==> config.mk <==
export PLATFORM = ihp-sg13g2
export DESIGN_NAME = cpu_qsys_sysid_reader
export DESIGN_NICKNAME = d
export VERILOG_FILES = /design/src/rtl/cpu_qsys_sysid_reader.sv
export SDC_FILE = /design/constraint.sdc
export NUM_CORES = 1
export LEC_CHECK = 0
export BUFFER_PORTS_ARGS = -buffer_cell sg13g2_buf_2
export CORE_ASPECT_RATIO = 1.75
export CORE_UTILIZATION = 59
export CTS_BUF_LIST = sg13g2_buf_8
export DETAILED_ROUTE_END_ITERATION = 8
export PLACE_DENSITY = 0.95
export SLEW_MARGIN = 25
export SYNTH_ARGS = -nofsm -noshare
export SYNTH_HDL_FRONTEND = slang
export SYNTH_SLANG_ARGS = --single-unit
==> constraint.sdc <==
create_clock -name clock_i -period 1.7 [get_ports clock_i]
set_input_delay 0.17 -clock clock_i [delete_from_list [all_inputs] [get_ports clock_i]]
set_output_delay 0.17 -clock clock_i [all_outputs]
set_load 0.01 [all_outputs]
==> src/rtl/cpu_qsys_sysid_reader.sv <==
// cpu_qsys_sysid_reader: Avalon-MM read master that checks the sysid slave.
// It reads word 0 (system ID), then word 1 (timestamp), compares each with its
// expected value and holds a pass/fail/timeout verdict until the next start.
//
// Ports
//   clock_i              system clock
//   reset_ni             asynchronous active-low reset
//   start_i              begin a check (ignored while busy)
//   avm_address_o        word address (0 = ID, 1 = timestamp)
//   avm_read_o           read request, held until accepted
//   avm_waitrequest_i    slave stall
//   avm_readdata_i       read data
//   avm_readdatavalid_i  read data strobe
//   busy_o               check in progress
//   done_o               verdict valid
//   id_ok_o / ts_ok_o    captured words equal their expected values
//   timeout_err_o        a read did not complete within TIMEOUT_CYCLES
//   id_value_o           captured ID word
//   ts_value_o           captured timestamp word
module cpu_qsys_sysid_reader #(
  parameter logic [31:0] EXPECTED_ID        = 32'h0000_0000,
  parameter logic [31:0] EXPECTED_TIMESTAMP = 32'h5A66_D431,
  parameter int unsigned TIMEOUT_CYCLES     = 255,
  parameter bit          AUTO_START         = 1'b1
) (
  input  logic        clock_i,
  input  logic        reset_ni,
  input  logic        start_i,
  output logic        avm_address_o,
  output logic        avm_read_o,
  input  logic        avm_waitrequest_i,
  input  logic [31:0] avm_readdata_i,
  input  logic        avm_readdatavalid_i,
  output logic        busy_o,
  output logic        done_o,
  output logic        id_ok_o,
  output logic        ts_ok_o,
  output logic        timeout_err_o,
  output logic [31:0] id_value_o,
  output logic [31:0] ts_value_o
);

  typedef enum logic [2:0] {StIdle, StRdId, StWtId, StRdTs, StWtTs, StDone} state_e;

  localparam logic [15:0] TimeoutLimit = 16'(TIMEOUT_CYCLES);

  state_e      state_q, state_d;
  logic [15:0] cnt_q, cnt_d;
  logic        auto_q, auto_d;
  logic        id_ok_q, id_ok_d;
  logic        ts_ok_q, ts_ok_d;
  logic        timeout_q, timeout_d;
  logic [31:0] id_value_q, id_value_d;
  logic [31:0] ts_value_q, ts_value_d;

  logic        in_rd, in_wt, accept, capture, expired;
  logic [15:0] cnt_inc;

  always_comb begin
    in_rd   = (state_q == StRdId) || (state_q == StRdTs);
    in_wt   = (state_q == StWtId) || (state_q == StWtTs);
    accept  = in_rd && !avm_waitrequest_i;
    // Responses are only taken while a read of ours is in flight; strays are dropped.
    capture = (accept || in_wt) && avm_readdatavalid_i;
    cnt_inc = cnt_q + 16'd1;
    expired = (in_rd || in_wt) && (cnt_inc >= TimeoutLimit);
  end

  always_comb begin
    state_d    = state_q;
    cnt_d      = cnt_q;
    auto_d     = auto_q;
    id_ok_d    = id_ok_q;
    ts_ok_d    = ts_ok_q;
    timeout_d  = timeout_q;
    id_value_d = id_value_q;
    ts_value_d = ts_value_q;

    if (in_rd || in_wt) cnt_d = cnt_inc;

    case (state_q)
      StIdle, StDone: begin
        if (start_i || (auto_q && state_q == StIdle)) begin
          state_d    = StRdId;
          cnt_d      = '0;
          auto_d     = 1'b0;
          id_ok_d    = 1'b0;
          ts_ok_d    = 1'b0;
          timeout_d  = 1'b0;
          id_value_d = '0;
          ts_value_d = '0;
        end
      end
      StRdId, StWtId: begin
        // Capture has priority over a timeout expiring in the same cycle.
        if (capture) begin
          id_value_d = avm_readdata_i;
          id_ok_d    = (avm_readdata_i == EXPECTED_ID);
          state_d    = StRdTs;
          cnt_d      = '0;
        end else if (expired) begin
          timeout_d = 1'b1;
          state_d   = StDone;
        end else if (accept) begin
          state_d = StWtId;
        end
      end
      StRdTs, StWtTs: begin
        if (capture) begin
          ts_value_d = avm_readdata_i;
          ts_ok_d    = (avm_readdata_i == EXPECTED_TIMESTAMP);
          state_d    = StDone;
        end else if (expired) begin
          timeout_d = 1'b1;
          state_d   = StDone;
        end else if (accept) begin
          state_d = StWtTs;
        end
      end
      default: state_d = StIdle;
    endcase
  end

  always_ff @(posedge clock_i or negedge reset_ni) begin
    if (!reset_ni) begin
      state_q    <= StIdle;
      cnt_q      <= '0;
      auto_q     <= AUTO_START;
      id_ok_q    <= 1'b0;
      ts_ok_q    <= 1'b0;
      timeout_q  <= 1'b0;
      id_value_q <= '0;
      ts_value_q <= '0;
    end else begin
      state_q    <= state_d;
      cnt_q      <= cnt_d;
      auto_q     <= auto_d;
      id_ok_q    <= id_ok_d;
      ts_ok_q    <= ts_ok_d;
      timeout_q  <= timeout_d;
      id_value_q <= id_value_d;
      ts_value_q <= ts_value_d;
    end
  end

  // Bus controls decode straight from state so an async reset drops the read at once.
  assign avm_read_o    = in_rd;
  assign avm_address_o = (state_q == StRdTs);
  assign busy_o        = in_rd || in_wt;
  assign done_o        = (state_q == StDone);
  assign id_ok_o       = id_ok_q;
  assign ts_ok_o       = ts_ok_q;
  assign timeout_err_o = timeout_q;
  assign id_value_o    = id_value_q;
  assign ts_value_o    = ts_value_q;

endmodule

After elaboration in Yosys (flattened, before gate mapping)
Cells that the tools add are included.
{ "totals": {"mem_bits_rw": 0, "memories": 0, "reg_bits": 87, "out_inout_bits": 71, "in_bits": 37, "latch_bits": 0, "romBits": 0} }
{ "classes": {"muxes": 24, "div_mod_pow": 0, "shifts": 0, "n_lt_le_gt_ge": 1, "bitwise": 0, "multipliers": 0, "n_eq_ne": 13, "add_sub_neg": 1, "n_reduce_logical": 24} }
{ "op_table": {"columns": ["operator", "n"], "rows": [
  ["32-bit case mux with 2 select lines", 2],
  ["32-bit 2-to-1 mux", 2],
  ["16-bit 2-to-1 mux", 3],
  ["32-bit by 31-bit == test with 1-bit output (second input constant)", 1],
  ["32-bit logical NOT", 1],
  ["16-bit case mux with 2 select lines", 1],
  ["3-bit 2-to-1 mux", 7],
  ["16-bit by 1-bit adder with 16-bit output (second input constant)", 1],
  ["16-bit by 8-bit greater-or-equal comparator with 1-bit output (second input constant)", 1],
  ["3-bit case mux with 3 select lines", 1],
  ["3-bit AND reduction", 3],
  ["2-bit != test (second input constant)", 4],
  ["4-bit != test (second input constant)", 2],
  ["3-bit by 2-bit == test with 1-bit output (second input constant)", 2],
  ["3-bit == test (second input constant)", 2],
  ["1-bit case mux with 2 select lines", 3],
  ["2-bit nonzero test", 3],
  ["2-bit OR reduction", 3],
  ["1-bit logical OR", 5],
  ["1-bit 2-to-1 mux", 5],
  ["1-bit logical AND", 4],
  ["4-bit AND reduction", 1],
  ["4-bit OR reduction", 1],
  ["3-bit by 1-bit == test with 1-bit output (second input constant)", 1],
  ["other kinds (4)", 4]
]} }

Depth between registers and ports, before layout
Gate-level depths: netlist (run 1).
{ "depth": {"ltp_word": 7, "mapped_depth": 10, "mapped_depth_nobuf": 6} }

Worst setup path after synthesis (run 1)
OpenSTA, ideal clock, no wires.
{ "synth_timing": {"kind": "register -> register", "startpoint": "register cnt_q[4]", "endpoint": "register timeout_q (netlist: timeout_err_o)", "period_less_slack_ps": 1121, "stages_incl_launch_ff": 7, "slack_ps": 579, "arrival_ps": 998, "t_required_ps": 1577, "cell_sequence": "dfrbpq_1 -> nand4_1 -> or2_1 -> a22oi_1 -> nand2b_1 -> nand4_1 -> a21oi_1"} }
{ "synth_between": {"elab_chain_len": 5} }
{ "synth_rtl": {"columns": ["element", "line_no", "rtl"], "rows": [
  ["start, declared", "48", "logic [15:0] cnt_q, cnt_d;"],
  ["start signal, assigned", "136", "cnt_q <= cnt_d;"],
  ["16-bit by 1-bit adder with 16-bit output", "65", "cnt_inc = cnt_q + 16'd1;"],
  ["16-bit by 8-bit greater-or-equal comparator with 1-bit output", "66", "expired = (in_rd || in_wt) && (cnt_inc >= TimeoutLimit);"],
  ["1-bit logical AND", "66", null],
  ["2-bit by 1-bit != test with 1-bit output (no source line)", null, null],
  ["4-bit AND reduction (no source line)", null, null],
  ["end signal, assigned", "140", "timeout_q <= timeout_d;"],
  ["end, declared", "52", "logic timeout_q, timeout_d;"]
]} }
Every way passes these cells.
A chain may end at the register's enable or synchronous reset.

Final worst setup path (run 1)
{ "layout_timing": {"startpoint": "register state_q[2]", "endpoint": "register ts_value_q[27] (netlist: ts_value_o[27])"} }
{ "layout_between": {"elab_chain_len": 7} }
{ "layout_rtl": {"columns": ["element", "line_no", "rtl"], "rows": [
  ["start, declared", "47", "state_e state_q, state_d;"],
  ["start signal, assigned", "126", "state_q <= StIdle;"],
  ["start signal, assigned", "135", "state_q <= state_d;"],
  ["3-bit by 1-bit == test with 1-bit output or 3-bit by 2-bit == test with 1-bit output (tied branches)", "60, 81", null],
  ["1-bit logical OR", "60", "in_rd = (state_q == StRdId) || (state_q == StRdTs);"],
  ["1-bit logical AND", "62", "accept = in_rd && !avm_waitrequest_i;"],
  ["1-bit logical OR", "64", "capture = (accept || in_wt) && avm_readdatavalid_i;"],
  ["1-bit logical AND", "64", null],
  ["2-bit != test (no source line)", null, null],
  ["3-bit AND reduction (no source line)", null, null],
  ["end signal, assigned", "142", "ts_value_q <= ts_value_d;"],
  ["end, declared", "54", "logic [31:0] ts_value_q, ts_value_d;"]
]} }
Several ways; a longest one is shown, not always the timed one.

==> impl_results.md, run 1 <==
- Status: finished with violations
- Failing checks: max-fanout violations
- Latest clock arrival within the worst-skew pair: 230 ps
- Vias/cell: 6.392
- Drt total wl: 16.27 mm
- Synth Instances: 414
- DP HPWL: 13.06 mm
- Area delta synth->final: 20.52%
- Row cnt: 38
- Multi-input combinational cell area: 2473 µm²
- Metal2 Resource Use GR: 29.38%
- Util after Layout: 72.85%
- # resized after CTS: 0
- TAP cells: 0
- Grt peak-use layer: Metal2
- Metal3 global-route usage: 13.74%
- Routed len/inst: 28.45 µm
- Rel. slew slack: 86.57%
- Router iterations before antenna repair: 4
- Gpl congestion: 0.5427
- Share of cells above drive strength 1: 23.08%
- First-pass GRT wire length: 24.89 mm
- Min Hold Slack: 118.7 ps
- Reg area: 4262 µm²
- Die height: 181.7 µm
- Antenna cells: 0
- Crit Path Max Fanout: 8
- CTS tree: done
- Die X-Extent: 118.8 µm
- Critical Path Sink Type: flip-flop
- FILL cells: 526
- Prevailing post-synth register cell: dfrbpq_1
- Peak supply drop: 6584 µV
- Total power per unit cell area: 860.5 nW/µm²
- Io pins: 108
- Antenna-violating nets left: 0
- Drc violations: 0
- HP Class: primary input to flip-flop
- Max Clk Rate: 0.6514 GHz
- Largest net degree at the start of global routing: 17
- Reg clk slew, reported paths: 30 ps
- Violation count after the first detailed-routing iteration: 293
- Metal4 GRT Util: 1.047%
- Hold_buf cts: 0
- Max-cap violations: 0
- Fin. max-slew vios: 0
- Initial Util: 60.45%
- Core footprint: 12000 µm²
- Final setup margin: 164.7 ps
- Pre-CTS setup slack: 228.6 ps
- GRT overflow: 0
- Setup TNS Final: 0 ps
- Crit path time final: 1535 ps
- Initial antenna violation count: 0
- FF+latch count, synth: 87
- Distinct cells, synth: 30
- Port Buffers: 107
- Critical path class: flip-flop to flip-flop
- Pins over their fanout limit: 1
- Postcts setup bufs: 0
- Worst setup SP type: flip-flop
- RSZ-0062 raised after global routing: no
- Net count after synthesis: 451
- Num CTS Buffers: 17
- Synthesized area: 7252 µm²
- Worst-margin pin slew: 336.8 ps
- Register area share after synthesis: 58.78%
- Root Driver: buf_8
- Hold Vio Cnt, Final: 0
- Syn_area_per_cell: 17.52 µm²
- Global Route Usage Sum: 10.58%
- Setup Viol. Count Final: 0
- Lkg Pwr: 0.2606 µW
- Arr. time, crit path: 1630 ps
- Final setup skew: 5.683 ps
- H-Tree Depth: 4
- Die area: 21580 µm²
- Vias in the first global route: 3531
- Nets: 602
- Period utilization: 90.31%
- Required @ worst endpoint: 1800 ps
- Yosys warnings: 1
- CTS Sinks: 87
- Bufs on Longest Clock Path: 2
- Via count: 3656
==> sequential cells by signal, summed over array words and instances (netlist names) <==
| register | flops |
|---|---|
| cnt_q | 16 |
| timeout_err_o | 1 |
| ts_value_o | 32 |
| ts_ok_o | 1 |
| state_q | 3 |
| id_ok_o | 1 |
| id_value_o | 32 |
| auto_q | 1 |
==> routing by layer <==
layer	wire, µm	up-vias	part of all wire [%]
Metal1	-	1777	-
Metal2	9105	1685	56
Metal3	5882	194	36
Metal4	1286	0	7.9
Metal5	0	-	0
==> kinds of logic after synthesis <==
family	after synthesis	share of synthesized area (%)
mux	1	0.2502
simple gates	161	18.69
xor+xnor	17	3.403
buf+inv	62	7.132
flops	87	58.78
compound gates	86	11.74
==> cell usage after synthesis (all sizes together) (2+ instances only) <==
cell    number  area [µm²]
nor3         2       25.40
nand2b       7       63.50
buf         24       310.3
or2          2       18.14
nand4       13       141.5
o21ai       41       372.0
and2         8       72.58
nand3        7       63.50
xnor2        7       101.6
dfrbpq      87        4262
inv         38       206.8
nor2        25       185.1
xor2        10       145.2
nand2       75       544.3
nor4        12       130.6
a22oi       37       401.4
or3          2       27.22
nor2b        6       58.06
a21oi        7       63.50
==> layout make-up <==
cell class                 count  area share (%)
sequential                    87           48.76
multi-input combinational    265           28.30
timing repair buffer         156           15.42
clock buffer                  17           4.588
inverter                      38           2.367
clock inverter                 9          0.5605
==> stage by stage <==
step           cells  total power [µW]  cell area [µm²]
2_1_floorplan    414              5301             7252
3_3_place_gp     546              6148             8290
3_5_place_dp     546              6272             8290
4_1_cts          572              7544             8740
5_1_grt          572              7890             8740
6_report         572              7521             8740
==> where the power goes <==
part / total, µW / switching [µW] / internal, µW
Clock: 1270 / 522 / 743
Sequential: 4210 / 320 / 3890
Combinational: 2040 / 1180 / 860
==> cells in the final DEF, fill, tap and decap left out <==
| cell type | instances |
|---|---|
| nor3_1 | 1 |
| buf_1 | 45 |
| nand3b_1 | 1 |
| xor2_1 | 10 |
| and3_1 | 1 |
| o21ai_1 | 41 |
| a21oi_1 | 7 |
| nand2b_1 | 7 |
| a221oi_1 | 1 |
| buf_2 | 110 |
| or3_1 | 1 |
| xnor2_1 | 7 |
| nor2_1 | 24 |
| nor2_2 | 1 |
| nand2_1 | 75 |
| nor3_2 | 1 |
| nand4_1 | 13 |
| nor2b_2 | 1 |
| a22oi_1 | 37 |
| and2_1 | 8 |
| mux2_1 | 1 |
| buf_8 | 18 |
| nor4_1 | 12 |
| inv_1 | 47 |
| dfrbpq_1 | 87 |
| or2_1 | 2 |
| nand3_1 | 7 |
| or3_2 | 1 |
| nor2b_1 | 5 |
==> critical path, stage by stage (launching register included) <==
cell,delay [ps]
dfrbpq_1,230
buf_1,130
nor2b_2,100
and2_1,160
a22oi_1,100
nor2_2,200
buf_2,170
buf_1,170
nand2_1,100
o21ai_1,50
==> worst paths after layout <==
check / startpoint / cells after the start / slack (ps) / endpoint
worst max-delay path: state_q[2] / 9 / 160 / ts_value_o[27]
worst min-delay path: avm_readdata_i[31] / 3 / 120 / ts_value_o[31]
worst max register to register: state_q[2] / 9 / 160 / ts_value_o[27]
worst min register to register: id_ok_o / 2 / 290 / id_ok_o
max in group asynchronous: reset_ni / 3 / 950 / cnt_q[2]
min in group asynchronous: reset_ni / 1 / 190 / id_value_o[16]
Power figures use the tool's default switching activity.
==> run 2, diff against run 1 <==
--- a/config.mk
+++ b/config.mk
@@ -5,12 +5,13 @@
 export SDC_FILE = /design/constraint.sdc
 export NUM_CORES = 1
 export LEC_CHECK = 0
+export ABC_AREA = 1
 export BUFFER_PORTS_ARGS = -buffer_cell sg13g2_buf_2
 export CORE_ASPECT_RATIO = 1.75
-export CORE_UTILIZATION = 59
+export CORE_UTILIZATION = 55
 export CTS_BUF_LIST = sg13g2_buf_8
 export DETAILED_ROUTE_END_ITERATION = 8
-export PLACE_DENSITY = 0.95
+export PLACE_DENSITY = 0.9
 export SLEW_MARGIN = 25
 export SYNTH_ARGS = -nofsm -noshare
 export SYNTH_HDL_FRONTEND = slang
==> constraint.sdc (replaced) <==
create_clock -name clock_i -period 1.6 [get_ports clock_i]
set_input_delay 0.16 -clock clock_i [delete_from_list [all_inputs] [get_ports clock_i]]
set_output_delay 0.16 -clock clock_i [all_outputs]
set_load 0.1 [all_outputs]
==> run 2 against run 1 <==
Compared with the run above:
- the flow finishes with violations (max-fanout violations, negative setup slack)
- clock-buffer cell count unchanged
- die area up 7.5%
- combinational power up 130%
- synthesized area up 2.5%
- sequential power up 4%
- first-iteration DRC count up 25%
- largest power group is now combinational logic
==> impl_results.md, run 2 <==
- Initial Util: 56.29% (-4.2 points)
- Finished Cell Area: 9422 µm² (+7.8%)
- Lkg Pwr: 0.3029 µW (+16%)
- Initial antenna violation count: 0 (unchanged)
- Reg clk slew, reported paths: 30 ps (about the same)
- Drt total wl: 17.78 mm (+9.2%)
- Core footprint: 13210 µm² (+10%)
- CTS tree: done
- FILL cells: 593 (+13%)
- CTS Sinks: 87 (unchanged)
- Post-synthesis xor/xnor area fraction: 1.757% (-1.6 points)
- Crit path time final: 1664 ps (+129.1 ps)
- Final setup skew: 4.361 ps (-1.322 ps)
- Io pins: 108 (unchanged)
- Metal2 Routed Length: 10.23 mm (+12%)
- Syn_area_per_cell: 15.14 µm² (-14%)
- Die X-Extent: 122.9 µm (+3.4%)
- Synth Instances: 491 (+19%)
- Share of cells above drive strength 1: 26.85% (+3.8 points)
- H-Tree Depth: 4 (unchanged)
- Nets: 704 (+17%)
- Status: finished with violations
- Rel. slew slack: 88.62% (+2.1 points)
- Routed len/inst: 26.38 µm (-7.3%)
- Net count after synthesis: 528 (+17%)
- Pre-CTS setup slack: -111.4 ps (-339.9 ps)
- Most frequent cell after synthesis: nand2_1
- Pins over their fanout limit: 1 (unchanged)
- Fin. max-slew vios: 0 (unchanged)
- Total power per unit cell area: 1101 nW/µm² (+28%)
- Post-synth top area cell: dfrbpq_1
- FF+latch count, synth: 87 (unchanged)
- Cell mode on critical path: nand3_1
- Setup TNS Final: -170.8 ps (-170.8 ps)
- Complex-gate fraction of the synthesized area: 9.492% (-2.2 points)
- Util after Layout: 71.33% (-1.5 points)
- Highest Signal Layer: Metal5
- Period utilization: 104.0% (+14 points)
- Yosys warnings: 1 (unchanged)
- Final setup margin: -64.33 ps (-229.1 ps)
- Num CTS Buffers: 17 (unchanged)
- Commonest non-fill, non-tap cell in the layout: buf_2
- Max-cap violations: 0 (unchanged)
- Antenna cells: 0 (unchanged)
- Setup Viol. Count Final: 3 (+3)
- Buf/Inv on CP: 2 (-1)
- Row cnt: 40 (+5.3%)
- Via count: 4134 (+13%)
- Vias/cell: 6.134 (-4.0%)
- Critical Path Sink Type: flip-flop
- Area delta synth->final: 26.72%
- Antenna-violating nets left: 0 (unchanged)
- Critical path class: flip-flop to flip-flop
- Hold Vio Cnt, Final: 0 (unchanged)
- Commonest cells after routing, fill and taps aside: buf_2 (113), nand2_1 (99), inv_1 (95)
- Violation count after the first detailed-routing iteration: 365 (+25%)
- Die height: 188.8 µm (+3.9%)
- Root Driver: buf_8
- Top delay family on crit path: simple AND/OR/NAND/NOR gates
- Gpl congestion: 0.5372 (-1.0%)
- Min Hold Slack: 114.4 ps (-4.294 ps)
- Total length of routed Metal3 wires: 5.909 mm (+0.46%)
- Peak supply drop: 9670 µV (+47%)
- Prevailing post-synth register cell: dfrbpq_1
- Post-synth top area share: 57.32% (-1.5 points)
- HP Class: primary input to flip-flop
- Worst path slowest cell: dfrbpq_2
- Hold_buf cts: 0 (unchanged)
- Post-synthesis mux area share: 0.2440% (-0.0062 points)
- RSZ-0062 raised after global routing: yes
- Crit path largest cell delay: 200 ps (-30 ps)
- DP HPWL: 14.11 mm (+8.1%)
- TAP cells: 0 (unchanged)
- Max Clk Rate: 0.6008 GHz (-7.8%)
- Combinational family with the most area after synthesis: simple AND/OR/NAND/NOR gates
- Most instantiated cells after synthesis: nand2_1 (108), inv_1 (91), dfrbpq_1 (87)
- Largest net degree at the start of global routing: 17 (unchanged)
- Router iterations before antenna repair: 5 (+1)
- Distinct cells, synth: 23 (-23%)
- Worst-margin pin slew: 285.3 ps (-51.49 ps)
- Synth top area cells: dfrbpq_1 (57%), nand2_1 (11%), o21ai_1 (7.8%)
- Bufs on Longest Clock Path: 2 (unchanged)
- Worst setup SP type: flip-flop
- Latest clock arrival within the worst-skew pair: 230 ps (about the same)
- Failing checks: max-fanout violations, negative setup slack
- Simple-gate share of the synthesized area: 22.96% (+4.3 points)
- Crit Path Max Fanout: 4 (-4)
- Port Buffers: 107 (unchanged)
- Die area: 23200 µm² (+7.5%)
- Register area share after synthesis: 57.32% (-1.5 points)
- Vias in the first global route: 3771 (+6.8%)
- Placed Area: 8756 µm² (+5.6%)
- Drc violations: 0 (unchanged)
- Synthesized area: 7435 µm² (+2.5%)
- Critical path cell sequence: nand2_2 -> nor2_2 -> nand3_1 -> nor3_2 -> nand4_1 -> buf_2 -> nor2_2 -> nand3_1 -> buf_1 -> a21oi_2 -> nand3_1 -> nand2_2 -> nand2_1 -> nand2_1
- GRT overflow: 0 (unchanged)
- Routed wl Metal4: 1.555 mm (+21%)
- Arr. time, crit path: 1770 ps (+140 ps)
- First-pass GRT wire length: 27.00 mm (+8.5%)
- Required @ worst endpoint: 1710 ps (-90 ps)
- Global Route Usage Sum: 10.48% (-0.095 points)
[run 2: area by class of cell]
| type | instances | area (µm²) | share of cell area, % |
|---|---|---|---|
| clock buffer | 17 | 401.0 | 4.256 |
| sequential | 87 | 4278 | 45.41 |
| inverter | 91 | 504.4 | 5.353 |
| multi-input combinational | 297 | 2649 | 28.11 |
| clock inverter | 9 | 48.99 | 0.5199 |
| timing repair buffer | 173 | 1540 | 16.35 |
[run 2: worst reg2reg max path, delay by kind of cell (launching register included)]
| family | cells | stage delay [ps] |
|---|---|---|
| compound gates | 1 | 80 |
| buf+inv | 2 | 240 |
| flops | 1 | 200 |
| simple gates | 11 | 1040 |
[run 2: final timing paths]
path / start / end / slack [ps] / cells after the start
setup / recovery: cnt_q[4] / state_q[0] / -60 / 14
hold / removal: avm_readdata_i[6] / id_value_o[6] / 110 / 3
hold reg to reg: auto_q / auto_q / 290 / 2
min in group asynchronous: reset_ni / ts_value_o[22] / 170 / 1
max in group asynchronous: reset_ni / id_value_o[16] / 880 / 3
setup reg to reg: cnt_q[4] / state_q[0] / -60 / 14
[run 2: cells by family after synthesis]
| logic type | after synthesis |
|---|---|
| AND/OR/NAND/NOR | 211 |
| buffers and inverters | 107 |
| multiplexers | 1 |
| AO/OA/AOI/OAI | 76 |
| XOR/XNOR | 9 |
| flip-flops | 87 |
[run 2: per-stage QoR]
stage | power (µW) | instances
2_1_floorplan | 7766 | 491
3_3_place_gp | 8823 | 628
3_5_place_dp | 8962 | 628
4_1_cts | 10320 | 664
5_1_grt | 10770 | 674
6_report | 10370 | 674
[run 2: power breakdown]
part           internal [µW]  switching [µW]
clock network            790             548
logic                   1070            3600
registers               4040             334
[run 2: per-layer routing]
layer,vias up,track usage [%]
Metal5,-,0
Metal4,7,0.4027
Metal3,254,12.22
Metal2,1894,32.06
Metal1,1979,-
[run 2: repair_timing]
action	CTS	global route
resized for setup	10	11
setup buffers	10	10
pin swaps	9	9
hold endpoints to repair	0	0
endpoints found under the setup margin	3	80
==> run 3, diff against run 2 <==
--- a/config.mk
+++ b/config.mk
@@ -8,10 +8,10 @@
 export ABC_AREA = 1
 export BUFFER_PORTS_ARGS = -buffer_cell sg13g2_buf_2
 export CORE_ASPECT_RATIO = 1.75
-export CORE_UTILIZATION = 55
+export CORE_UTILIZATION = 40
 export CTS_BUF_LIST = sg13g2_buf_8
 export DETAILED_ROUTE_END_ITERATION = 8
-export PLACE_DENSITY = 0.9
+export PLACE_DENSITY = 0.7
 export SLEW_MARGIN = 25
 export SYNTH_ARGS = -nofsm -noshare
 export SYNTH_HDL_FRONTEND = slang
==> run 3 against run 2 <==
Compared with the run above:
- the run ends with max-fanout violations unresolved
- critical path depth rose by 2
- via count fell by 9.3%
- critical path type unchanged
- clock-buffer cell count did not move
- clock skew barely moved
- sequential share of layout area rose by 0.33 points
- flip-flop and latch count did not move
- sequential power barely moved
- setup slack improved by 74 ps
- die area rose by 28%
==> impl_results.md, run 3 (synthesis results as in run 2) <==
- Final setup skew: 4.751 ps (+0.3901 ps)
- Num CTS Buffers: 17 (unchanged)
- P_sw: 4415 µW (-1.4%)
- Max-cap violations: 0 (unchanged)
- CTS Sinks: 87 (unchanged)
- Drc violations: 0 (unchanged)
- Total power per unit cell area: 1102 nW/µm² (about the same)
- Latest clock arrival within the worst-skew pair: 230 ps (about the same)
- Routed len/inst: 25.92 µm (-1.7%)
- Hold_buf cts: 0 (unchanged)
- Worst setup SP type: flip-flop
- Root Driver: buf_8
- Nets: 695 (-1.3%)
- Vias/cell: 5.636 (-8.1%)
- Area delta synth->final: 25.60%
- Router iterations before antenna repair: 4 (-1)
- Rel. slew slack: 86.49% (-2.1 points)
- Vias in the first global route: 3814 (+1.1%)
- Global Route Usage Sum: 8.176% (-2.3 points)
- Required @ worst endpoint: 1710 ps (about the same)
- Max Clk Rate: 0.6287 GHz (+4.6%)
- Port Buffers: 107 (unchanged)
- Crit Path Max Fanout: 4 (unchanged)
- Setup Viol. Count Final: 0 (-3)
- Largest net degree at the start of global routing: 17 (unchanged)
- Seq pwr share: 42.3% (+0.2 points)
- Fin. max-slew vios: 0 (unchanged)
- Antenna-violating nets left: 0 (unchanged)
- Antenna cells: 0 (unchanged)
- Routed wl Metal4: 612 µm (-61%)
- Clock power share: 13.1% (+0.2 points)
- Status: finished with violations
- First-pass GRT wire length: 26.52 mm (-1.8%)
- Lkg Pwr: 0.6071 µW (+100%)
- Core footprint: 18250 µm² (+38%)
- Finished Cell Area: 9339 µm² (-0.89%)
- Commonest cells after routing, fill and taps aside: buf_2 (118), nand2_1 (101), inv_1 (96)
- Die X-Extent: 138.1 µm (+12%)
- Critical path cell sequence: nand2_2 -> nor2b_2 -> nand3_1 -> nor3_2 -> buf_2 -> buf_2 -> xnor2_1 -> nand2_1 -> nor2_2 -> nand2_2 -> nor2_2 -> nand3_1 -> nand2_1 -> nand2_1 -> nand2_1 -> nand2_1
- Commonest non-fill, non-tap cell in the layout: buf_2
- Reg-to-reg setup timing slack: 9 ps (+70 ps)
- Comb pwr share: 44.6% (-0.4 points)
- Util after Layout: 51.17% (-20 points)
- Gpl congestion: 0.5664 (+5.4%)
- Switching Fraction: 42.90% (-0.27 points)
- Arr. time, crit path: 1700 ps (-70 ps)
- Initial antenna violation count: 0 (unchanged)
- Row cnt: 47 (+18%)
- Failing checks: max-fanout violations
- Pins over their fanout limit: 1 (unchanged)
- Metal2 Routed Length: 9.849 mm (-3.7%)
- Critical path class: flip-flop to flip-flop
- Share of cells above drive strength 1: 27.52% (+0.66 points)
- Worst path slowest cell: dfrbpq_2
- Top delay family on crit path: simple AND/OR/NAND/NOR gates
- GRT overflow: 0 (unchanged)
- Placed Area: 8754 µm² (about the same)
- Io pins: 108 (unchanged)
- Peak supply drop: 8547 µV (-12%)
- Initial Util: 40.74% (-16 points)
- Die area: 29730 µm² (+28%)
- DP HPWL: 13.90 mm (-1.5%)
- Period utilization: 99.42% (-4.6 points)
- Int Pwr: 5875 µW (-0.33%)
- Violation count after the first detailed-routing iteration: 267 (-27%)
- Total length of routed Metal3 wires: 6.773 mm (+15%)
- Die height: 215.4 µm (+14%)
- TAP cells: 0 (unchanged)
- Buf/Inv on CP: 2 (unchanged)
- Drt total wl: 17.24 mm (-3.0%)
- Bufs on Longest Clock Path: 2 (unchanged)
- H-Tree Depth: 4 (unchanged)
- Cell mode on critical path: nand2_1
- RSZ-0062 raised after global routing: yes
- Crit path time final: 1591 ps (-73.65 ps)
- Crit path largest cell delay: 190 ps (about the same)
- Via count: 3748 (-9.3%)
- Hold Vio Cnt, Final: 0 (unchanged)
- Reg clk slew, reported paths: 30 ps (about the same)
- HP Class: primary input to flip-flop
- Critical Path Sink Type: flip-flop
- CTS tree: done
- Worst-margin pin slew: 338.8 ps (+53.48 ps)
[run 3: cell types whose count changed in the layout (fill, tap and decap cells not counted), sizes merged]
cell | before | now
buf | 190 | 181
[run 3: power by group through the flow]
stage / sequential, µW / clock (µW) / combinational [µW]
3_3_place_gp: 4370 / 0 / 4470
5_1_grt: 4410 / 1450 / 4900
4_1_cts: 4350 / 1370 / 4560
6_report: 4350 / 1350 / 4590
2_1_floorplan: 6330 / 0 / 1430
3_5_place_dp: 4370 / 0 / 4550
[run 3: final timing paths]
| check | startpoint | to | depth (start not counted) |
|---|---|---|---|
| worst min register to register | auto_q | auto_q | 2 |
| worst max register to register | cnt_q[2] | state_q[2] | 16 |
| min in group asynchronous | reset_ni | id_value_o[29] | 1 |
| worst max-delay path | cnt_q[2] | state_q[2] | 16 |
| max in group asynchronous | reset_ni | cnt_q[15] | 4 |
| worst min-delay path | avm_readdata_i[6] | id_value_o[6] | 3 |
[run 3: through the flow]
| stage | hold slack, ps | setup slack [ps] | total power [µW] | setup TNS (ps) | cells |
|---|---|---|---|---|---|
| 2_1_floorplan | 257.0 | -282.9 | 7766 | -6075 | 491 |
| 3_3_place_gp | 275.5 | 43.90 | 8832 | 0 | 630 |
| 3_5_place_dp | 279.8 | -16.56 | 8912 | -58.28 | 630 |
| 4_1_cts | 94.43 | 2.078 | 10280 | 0 | 661 |
| 5_1_grt | 85.75 | -116.4 | 10760 | -360.8 | 665 |
| 6_report | 109.7 | 9.321 | 10290 | 0 | 665 |
[run 3: worst min-delay path, delay by kind of cell]
kind            cells  cell delay, ps
buf+inv             1              60
simple gates        1              40
compound gates      1              40
[run 3: routing by layer]
layer | part of all wire (%) | vias to the layer above | GRT usage [%]
Metal1 | - | 1963 | -
Metal2 | 57 | 1697 | 23.01
Metal3 | 39 | 88 | 11.16
Metal4 | 3.6 | 0 | 0.2567
Metal5 | 0 | - | 0
[run 3: cell type report]
cell class | count | area (µm²)
clock buffer | 17 | 401.0
clock inverter | 9 | 48.99
fill | 1049 | 8911
inverter | 91 | 502.6
multi-input combinational | 297 | 2651
sequential | 87 | 4271
timing repair buffer | 164 | 1464
[run 3: repair_timing]
action / CTS / global route
pin swaps: 7 / 3
hold endpoints to repair: 0 / 0
setup buffers: 5 / 4
setup endpoints to repair: 10 / 82
cloned: 0 / 0
gates resized for setup: 5 / 16
